$ cat config.mk
export PLATFORM = ihp-sg13g2
export DESIGN_NAME = multicycle_ctrl
export DESIGN_NICKNAME = d
export VERILOG_FILES = /design/src/rtl/multicycle_ctrl.sv
export SDC_FILE = /design/constraint.sdc
export NUM_CORES = 1
export LEC_CHECK = 0
export BUFFER_PORTS_ARGS = -buffer_cell sg13g2_buf_2
export CAP_MARGIN = 10
export CORE_AREA = 30 30 93 96
export CTS_BUF_LIST = sg13g2_buf_8
export CTS_CLUSTER_DIAMETER = 60
export DETAILED_ROUTE_END_ITERATION = 10
export DIE_AREA = 0 0 123 126
export MAX_ROUTING_LAYER = Metal4
export SLEW_MARGIN = 20
export SYNTH_ARGS = -nofsm -noshare
export SYNTH_HDL_FRONTEND = slang
export SYNTH_SLANG_ARGS = --single-unit
$ cat constraint.sdc
create_clock -name clk -period 1.5 [get_ports clk]
set_input_delay 0.3 -clock clk [delete_from_list [all_inputs] [get_ports clk]]
set_output_delay 0.3 -clock clk [all_outputs]
set_load 0.05 [all_outputs]
$ cat src/rtl/multicycle_ctrl.sv
// multicycle_ctrl
//   Multicycle sequencer for a small processor datapath (PC, instruction memory,
//   IR, register file, ALU, data memory). Each instruction is stepped through
//   FETCH / DECODE / execute-class states. All datapath enables and selects are
//   decoded from the state register. The only exception is the IR fields that
//   qualify a state (condition result, i_bit, opcode, u_bit).
//
//   Inputs : clk, rst (async, active-high), start (run level),
//            cond/op/i_bit/opcode/u_bit/s_bit/l_bit (IR fields), alu_flags (NZCV)
//   Outputs: pc_we, pc_src, ir_we, reg_we, mem_we, alu_src_b, alu_ctrl[1:0],
//            imm_src[1:0], result_sel, flags[3:0] (registered NZCV), busy,
//            instr_done (last state of an instruction), illegal (DECODE only)
module multicycle_ctrl (
   input  logic       clk,
   input  logic       rst,
   input  logic       start,
   input  logic [3:0] cond,
   input  logic [1:0] op,
   input  logic       i_bit,
   input  logic [3:0] opcode,
   input  logic       u_bit,
   input  logic       s_bit,
   input  logic       l_bit,
   input  logic [3:0] alu_flags,
   output logic       pc_we,
   output logic       pc_src,
   output logic       ir_we,
   output logic       reg_we,
   output logic       mem_we,
   output logic       alu_src_b,
   output logic [1:0] alu_ctrl,
   output logic [1:0] imm_src,
   output logic       result_sel,
   output logic [3:0] flags,
   output logic       busy,
   output logic       instr_done,
   output logic       illegal
);

   typedef enum logic [3:0] {
      S_IDLE     = 4'd0,
      S_FETCH    = 4'd1,
      S_DECODE   = 4'd2,
      S_EXECUTE  = 4'd3,
      S_ALUWB    = 4'd4,
      S_MEMADR   = 4'd5,
      S_MEMREAD  = 4'd6,
      S_MEMWB    = 4'd7,
      S_MEMWRITE = 4'd8,
      S_BRANCH   = 4'd9
   } state_t;

   localparam logic [1:0] ALU_ADD = 2'b00;
   localparam logic [1:0] ALU_SUB = 2'b01;
   localparam logic [1:0] ALU_AND = 2'b10;
   localparam logic [1:0] ALU_ORR = 2'b11;

   localparam logic [1:0] IMM_DP  = 2'b00;
   localparam logic [1:0] IMM_MEM = 2'b01;
   localparam logic [1:0] IMM_BR  = 2'b10;

   state_t     state_q, state_d;
   logic [3:0] flags_q, flags_d;

   logic       opcode_ok;
   logic       decode_illegal;
   logic       decode_noop;
   logic [1:0] dp_alu_ctrl;
   logic [1:0] mem_alu_ctrl;
   logic       next_is_fetch;

   function automatic logic cond_pass(input logic [3:0] cc, input logic [3:0] nzcv);
      logic n, z, c, v;
      {n, z, c, v} = nzcv;
      case (cc)
         4'b0000: cond_pass = z;
         4'b0001: cond_pass = !z;
         4'b0010: cond_pass = c;
         4'b0011: cond_pass = !c;
         4'b0100: cond_pass = n;
         4'b0101: cond_pass = !n;
         4'b0110: cond_pass = v;
         4'b0111: cond_pass = !v;
         4'b1000: cond_pass = c & !z;
         4'b1001: cond_pass = !c | z;
         4'b1010: cond_pass = (n == v);
         4'b1011: cond_pass = (n != v);
         4'b1100: cond_pass = !z & (n == v);
         4'b1101: cond_pass = z | (n != v);
         4'b1110: cond_pass = 1'b1;
         default: cond_pass = 1'b0;
      endcase
   endfunction

   // DP opcode decode: only ADD/SUB/AND/ORR are implemented.
   always_comb begin
      opcode_ok   = 1'b1;
      dp_alu_ctrl = ALU_ADD;
      case (opcode)
         4'b0100: dp_alu_ctrl = ALU_ADD;
         4'b0010: dp_alu_ctrl = ALU_SUB;
         4'b0000: dp_alu_ctrl = ALU_AND;
         4'b1100: dp_alu_ctrl = ALU_ORR;
         default: opcode_ok   = 1'b0;
      endcase
   end

   // illegal reflects the encoding alone; a failed condition only turns the
   // instruction into a silent no-op.
   assign decode_illegal = (op == 2'b11) || ((op == 2'b00) && !opcode_ok);
   assign decode_noop    = decode_illegal || !cond_pass(cond, flags_q);
   assign mem_alu_ctrl   = u_bit ? ALU_ADD : ALU_SUB;
   assign next_is_fetch  = start;

   // State and flag registers
   always_ff @(posedge clk or posedge rst) begin
      if (rst) begin
         state_q <= S_IDLE;
         flags_q <= 4'b0000;
      end else begin
         state_q <= state_d;
         flags_q <= flags_d;
      end
   end

   // Next-state logic; every "instruction ends" state returns via next_is_fetch.
   always_comb begin
      state_d = state_q;
      flags_d = flags_q;
      case (state_q)
         S_IDLE:     state_d = start ? S_FETCH : S_IDLE;
         S_FETCH:    state_d = S_DECODE;
         S_DECODE: begin
            if (decode_noop)        state_d = next_is_fetch ? S_FETCH : S_IDLE;
            else if (op == 2'b00)   state_d = S_EXECUTE;
            else if (op == 2'b01)   state_d = S_MEMADR;
            else                    state_d = S_BRANCH;
         end
         S_EXECUTE: begin
            state_d = S_ALUWB;
            if (s_bit) flags_d = alu_flags;
         end
         S_ALUWB:    state_d = next_is_fetch ? S_FETCH : S_IDLE;
         S_MEMADR:   state_d = l_bit ? S_MEMREAD : S_MEMWRITE;
         S_MEMREAD:  state_d = S_MEMWB;
         S_MEMWB:    state_d = next_is_fetch ? S_FETCH : S_IDLE;
         S_MEMWRITE: state_d = next_is_fetch ? S_FETCH : S_IDLE;
         S_BRANCH:   state_d = next_is_fetch ? S_FETCH : S_IDLE;
         default:    state_d = S_IDLE;
      endcase
   end

   // Output decode; anything not set for a state stays 0.
   always_comb begin
      pc_we      = 1'b0;
      pc_src     = 1'b0;
      ir_we      = 1'b0;
      reg_we     = 1'b0;
      mem_we     = 1'b0;
      alu_src_b  = 1'b0;
      alu_ctrl   = ALU_ADD;
      imm_src    = IMM_DP;
      result_sel = 1'b0;
      instr_done = 1'b0;
      illegal    = 1'b0;
      busy       = (state_q != S_IDLE);
      case (state_q)
         S_FETCH: begin
            ir_we = 1'b1;
            pc_we = 1'b1;
         end
         S_DECODE: begin
            instr_done = decode_noop;
            illegal    = decode_illegal;
         end
         S_EXECUTE: begin
            alu_src_b = i_bit;
            alu_ctrl  = dp_alu_ctrl;
         end
         S_ALUWB: begin
            reg_we     = 1'b1;
            instr_done = 1'b1;
         end
         S_MEMADR, S_MEMREAD: begin
            alu_src_b = 1'b1;
            imm_src   = IMM_MEM;
            alu_ctrl  = mem_alu_ctrl;
         end
         S_MEMWB: begin
            reg_we     = 1'b1;
            result_sel = 1'b1;
            instr_done = 1'b1;
         end
         S_MEMWRITE: begin
            alu_src_b  = 1'b1;
            imm_src    = IMM_MEM;
            alu_ctrl   = mem_alu_ctrl;
            mem_we     = 1'b1;
            instr_done = 1'b1;
         end
         S_BRANCH: begin
            imm_src    = IMM_BR;
            pc_we      = 1'b1;
            pc_src     = 1'b1;
            instr_done = 1'b1;
         end
         default: ;
      endcase
   end

   assign flags = flags_q;

   // ALU_ORR/ALU_AND only appear through dp_alu_ctrl; keep them referenced.
   logic unused_ok;
   assign unused_ok = (ALU_ORR != ALU_AND);

endmodule

After elaboration in Yosys (flattened, before gate mapping)
Index checks and enable logic that the tools add are counted.

Flip-flop bits (word level): 8. Output and inout port bits: 18.

Equality and inequality tests: 30. Mux-type cells: 21. Bitwise operators: 4. Reductions and logical operators: 21.

Operators by type and width (count): == test 4 bit (second input constant) (10); == test 4 x 3 -> 1 bit (second input constant) (9); one-hot mux 4 bit (6 select lines) (1); == test 4 x 2 -> 1 bit (second input constant) (5); two-way mux 4 bit (4); one-hot mux 1 bit (15 select lines) (1); logical NOT 4 bit (3); two-way mux 1 bit (10); == test 4 x 1 -> 1 bit (second input constant) (2); one-hot mux 2 bit (2 select lines) (2); OR reduction 4 bit (2); logical NOT 1 bit (6); one-hot mux 2 bit (3 select lines) (1); OR reduction 5 bit (1); one-hot mux 1 bit (2 select lines) (2); nonzero test 4 bit (1); OR reduction 2 bit (2); OR reduction 3 bit (1); bitwise AND 1 bit (2); == test 2 x 1 -> 1 bit (second input constant) (1); == test 2 bit (second input constant) (1); logical NOT 2 bit (1); logical OR 1 bit (2); bitwise OR 1 bit (2); 4 further kinds (4).

Logic depth before layout (Yosys ltp)
Gate-level depths: netlist of the first run.

Word-level depth: 9. Gate-level depth with buffers: 7. Mapped depth without buffers: 6.

Worst setup path after synthesis of the first run
No wires, ideal clock.

Kind: flip-flop to output port. Start: reg state_q[2]. End: out alu_ctrl[0]. Data arrival time: 1.221 ns. Data required time: 1.200 ns. Slack: -0.021 ns. Stages on the path, launching flop included: 7. Path through: dfrbpq_1 > buf_1 > nor3_1 > a21oi_1 > a21oi_1 > nand2b_1 > o21ai_1.

Longest elaborated chain between the ends: 3. Elaborated cells between the ends (all ways): 6. Those cells by class: 4 x eq/ne; 1 x mux; 1 x reduce/logical.

Ends and longest elaborated chain: start, declared (line 62) `state_t state_q, state_d;`; start signal, assigned (line 121) `state_q <= state_d;`; == test 4 bit / == test 4 x 3 -> 1 bit (equally long branches) (line 167) `case (state_q)`; OR reduction 3 bit (no source line); one-hot mux 2 bit (2 select lines) * (line 167); end, declared (line 31) `output logic [1:0] alu_ctrl,`.

Every way passes the cells marked *; elsewhere a longest branch is shown, timed or not.

Final worst setup path of the first run
Start: in opcode[2]. End: out instr_done.

Longest elaborated chain between the ends: 8. Elaborated cells between the ends (all ways): 11. Those cells by class: 3 x eq/ne; 2 x mux; 6 x reduce/logical.

Ends and longest elaborated chain: start, declared (line 20) `input logic [3:0] opcode,`; == test 4 bit, or another cell as far along (line 99) `case (opcode)`; OR reduction 4 bit (no source line) *; two-way mux 1 bit * (line 99); logical NOT 1 bit * (line 110) `assign decode_illegal = (op == 2'b11) || ((op == 2'b00) && !opcode_ok);`; logical AND 1 bit * (line 110); logical OR 1 bit * (line 110); logical OR 1 bit * (line 111) `assign decode_noop = decode_illegal || !cond_pass(cond, flags_q);`; one-hot mux 1 bit (2 select lines) * (line 167); end, declared (line 36) `output logic instr_done,`.

Marked as above.

==> results of run 1 <==
==> sequential cells by signal (all words and copies together), names as in the netlist <==
signal   count
flags        4
state_q      4
==> stage by stage <==
stage                     util [%]  area, sq um
after global routing         44.57         1787
after detailed placement     41.95         1682
after floorplan                  -         1317
after CTS                    43.71         1753
final                        44.57         1787
after global placement       41.95         1682
==> metal layers <==
layer,up-vias,wire (um)
Metal1,439,-
Metal2,327,2101
Metal3,11,1362
Metal4,0,57
Metal5,-,0
==> power by group through the flow <==
stage	Combinational [W]	Sequential (W)	Clock [W]
finish	0.000864	0.000480	0.000201
CTS	0.000839	0.000476	0.000202
global placement	0.000824	0.000477	0
detailed placement	0.000838	0.000479	0
global route	0.000930	0.000496	0.000213
floorplan	0.000546	0.000538	0
==> cell type report <==
class	count	share of cell area (%)
clock buffer	3	3.959
inverter	7	2.234
multi-input combinational	78	47.51
sequential	8	22.13
timing repair buffer	48	24.16
==> final timing paths <==
path | to | slack (ns)
max | instr_done | 0.04
min | flags[0] | 0.34
max reg2reg | state_q[3] | 0.41
min reg2reg | flags[0] | 0.34
max in group asynchronous | state_q[3] | 0.92
min in group asynchronous | flags[3] | 0.56
==> timing repair <==
| item | 4_1_cts | 5_1_grt |
|---|---|---|
| resized for setup | 0 | 6 |
| setup buffers | 0 | 1 |
| setup endpoints to repair | 0 | 3 |
| hold buffers | 0 | 0 |
==> logic make-up after synthesis <==
logic type | synth area share [%]
DFF | 29.92
buffers and inverters | 6.510
muxes | 9.834
xor gates and xnor gates | 4.432
and+or+nand+nor | 33.66
AOI/OAI and AO/OA | 15.65
==> cell usage in the layout (no fill, tap or decap), types with 4 or more instances in the layout <==
cell type   n
and2_1      7
buf_1      10
buf_2      37
buf_8       4
dfrbpq_1    6
inv_1       6
mux2_1      5
nand2_1     5
nand3_1     4
nor2_1      8
o21ai_1    11
==> results.cfg, run 1 <==
[route]
final_antenna_net_count = 0
via_per_inst = 5.396
drcViolationCount = 0
wire_per_inst_um = 24.46
finalWirelength_um = 3522
first_iter_violations = 34
dr.pass1.iters = 4
num_vias = 777

[power_and_ir_drop]
vdd.ir_drop.worst_mv = 9.430
internal_power_w = 0.0008833
p_comb_share_pct = 55.9
clockPowerShare_pct = 13.0
swShare_pct = 42.79
p_total_w = 0.001544
p_seq_share_pct = 31.1
p_per_area_mw_per_mm2 = 864.0
switching_power_w = 0.0006607
p_leak_nw = 145.3

[worst_setup_path]
critical_path_arrival_ns = 1.16
crit_family = simple AND/OR/NAND/NOR gates
path_max_fanout = 2
crit_slowest_cell = mux2_1
setup.worst_path.start = opcode[2]
crit_type = in2out
crit_path_end_kind = primary output
ff2ff_path_depth = 8
worst-path-stages = 8
path_cells = buf_2, mux2_1, o21ai_1, nand2_2, and2_2, or3_1, a21o_1, buf_8
start_kind = primary input
required_ns = 1.20
r2r-start = flags[3]
slowest_delay_ns = 0.15
crit_buf_inv = 2

[grt]
grt_max_degree = 9
gr-usage-all-layers_pct = 4.454
grt_pass1_wl_um = 5400
grt.overflow.total = 0
grtUsagemetal4_pct = 0
use_metal2_pct = 8.635
grt_pass1_vias = 795
antenna_found_initial = 0
busiest_layer = Metal2
use_metal3_pct = 4.660

[cts]
clk_latency_ns = 0.12
cts_tree = done
clock_sinks = 8
cts.clk_slew.worst_paths_ns = 0.02
clk_path_buf_depth = 2
htree_levels = 1
root_buffer = buf_8
cts_buffers = 3

[sta]
tns_ns = 0
whs_ns = 0.3398
min_period_ns = 1.459
finalSetupViolCount = 0
worst_slew_pin_slew_ns = 0.2121
rsz0062_at_grt = true
drv_slew = 0
post-route-period-util_pct = 97.24
hold_violations = 0
fin_worst_skew_ns = 0.0003637
clock.fmax_mhz = 685.6
drv_fanout = 0
setup_slack_ns = 0.04138
slew_headroom_pct = 91.54

[place]
dpl.cell_count = 140
gp_congestion = 0.6721
dpl.hpwl_um = 3111
numPortBuffers = 38
preCtsSetupSlack_ns = 0.01429

[yosys]
synth.distinct_cells = 28
synth-warning-count = 1
synth_top_area_share_pct = 29.92
synthTopCellsByArea = dfrbpq_1, o21ai_1, mux2_1
syn_avg_cell_area_sq_um = 13.51
synth_fp_nets = 118
yosys-top-cells-count = o21ai_1, and2_1, dfrbpq_1, nor2_1, inv_1
yosysMostFrequentCell = o21ai_1
synth_area_leader_cell = dfrbpq_1
syn_inst = 97
syn_area_sq_mm = 0.001310
ys_seq_elements = 8
seq_area_frac_synth_pct = 29.92
synth_top_flop_cell = dfrbpq_1

[cells_and_area]
multiInputGateArea_sq_um = 849.1
final_nets = 167
drive_above_1_share_pct = 34.72
area_delta_synth_final_pct = 36.43
n_antenna_cell = 0
stdcell_count = 144
nFillCells = 270
ff_latch_area_sq_um = 395.5

[hold_path]
worstHoldPathCells = 1
min_from = flags[0]
worstHoldPathType = reg2reg

[die]
initial_core_util_pct = 32.67
core_sq_mm = 0.004010
dieArea_sq_mm = 0.01550
rows = 17
die_w_um = 123
ios = 39
n_tap_cell = 0
die_height_um = 126

[flow_run]
cap_violations = 0

[run_status]
run_status = completed
Note: power is estimated with default switching activity, not from simulation.
==> run 2, diff against run 1 <==
MAX_ROUTING_LAYER = not set   (was Metal4)
REMOVE_ABC_BUFFERS = 1   (was not set)
==> results.cfg, run 2 (synthesis results as in run 1) <==
[cts]
clk_path_buf_depth = 2
cts_tree = done
cts.clk_slew.worst_paths_ns = 0.02
htree_levels = 1
root_buffer = buf_8
clock_sinks = 8
clk_latency_ns = 0.12
cts_buffers = 3

[worst_setup_path]
path_max_fanout = 2
crit_path_end_kind = primary output
required_ns = 1.20
critical_path_arrival_ns = 1.15
start_kind = primary input
crit_type = in2out
r2r-start = flags[3]
setup.worst_path.start = opcode[2]

[grt]
grt_pass1_wl_um = 5248
antenna_found_initial = 0
gr-usage-all-layers_pct = 3.086
grt_pass1_vias = 799
grt_max_degree = 9
grt.overflow.total = 0

[die]
ios = 39
die_height_um = 126
rows = 17
core_sq_mm = 0.004010
initial_core_util_pct = 32.67
dieArea_sq_mm = 0.01550
die_w_um = 123
n_tap_cell = 0

[place]
numPortBuffers = 38
gp_congestion = 0.5602
dpl.cell_count = 139
dpl.hpwl_um = 3132
dpl_cell_area_sq_mm = 0.001667

[cells_and_area]
area_delta_synth_final_pct = 37.26
fin_util_pct = 44.84
stdcell_count = 145
n_antenna_cell = 0
drive_above_1_share_pct = 31.72
final_nets = 168
layout_common_cells = buf_2, o21ai_1, buf_1
final_common_cell = buf_2
fin_area_sq_mm = 0.001798

[sta]
min_period_ns = 1.454
hold_violations = 0
clock.fmax_mhz = 688.0
slew_headroom_pct = 92.00
post-route-period-util_pct = 96.90
drv_slew = 0
worst_slew_pin_slew_ns = 0.2007
tns_ns = 0
finalSetupViolCount = 0
fin_worst_skew_ns = 0.0005896
drv_fanout = 0

[route]
drcViolationCount = 0
first_iter_violations = 41
via_per_inst = 5.614
dr.pass1.iters = 4
wire_per_inst_um = 25.28
final_antenna_net_count = 0
num_vias = 814
finalWirelength_um = 3666

[run_status]
run_status = completed

[hold_path]
min_from = flags[1]
worstHoldPathType = reg2reg

[power_and_ir_drop]
vdd.ir_drop.worst_mv = 9.576
p_leak_nw = 142.8
p_per_area_mw_per_mm2 = 858.7

[flow_run]
cap_violations = 0
-- run 2: cell type report --
type                       count  area (sq um)
inverter                       7         39.92
multi-input combinational     78         841.9
timing repair buffer          49         453.6
sequential                     8         391.9
fill                         277          2212
clock buffer                   3         70.76
-- run 2: worst paths after layout --
path	end	slack, ns	cells past startpoint
worst min-delay path	flags[1]	0.35	1
worst max register to register	state_q[1]	0.41	7
min in group asynchronous	flags[3]	0.54	2
worst min register to register	flags[1]	0.35	1
worst max-delay path	instr_done	0.05	8
max in group asynchronous	state_q[0]	0.93	2
-- run 2: worst max-delay path, stage by stage --
cell,delay [ns]
buf_8,0.05
mux2_1,0.15
o21ai_1,0.13
nand2_2,0.08
and2_1,0.09
or3_1,0.13
a21o_1,0.12
buf_8,0.10
-- run 2: stage by stage --
stage	power, W	setup slack [ns]	hold WS [ns]
floorplan	0.001052	-0.09894	0.3404
global placement	0.001299	0.03388	0.3412
detailed placement	0.001308	-0.008553	0.3436
CTS	0.001521	0.01423	0.3507
global route	0.001621	-0.01800	0.3649
finish	0.001544	0.04643	0.3488
-- run 2: per-layer routing --
layer   vias to the layer above  wire (um)  share of wire, %  GRT usage [%]
Metal1                      441          -                 -              -
Metal2                      354       1993                54          7.589
Metal3                       19       1630                44          5.065
Metal4                        0         42               1.1              0
Metal5                        -          0                 0              0
-- run 2: repair_timing --
item,in CTS,in global routing
pin swaps,1,5
cloned,0,0
hold buffers,0,0
setup buffers,1,2
hold endpoints to repair,0,0
endpoints found under the setup margin,1,2
resized for setup,1,4
-- run 2: where the power goes --
group          total (W)  switching [W]  internal [W]
clock network   0.000200      0.0000536      0.000147
logic           0.000866       0.000545      0.000321
registers       0.000478      0.0000686      0.000410
total            0.00154       0.000667      0.000877
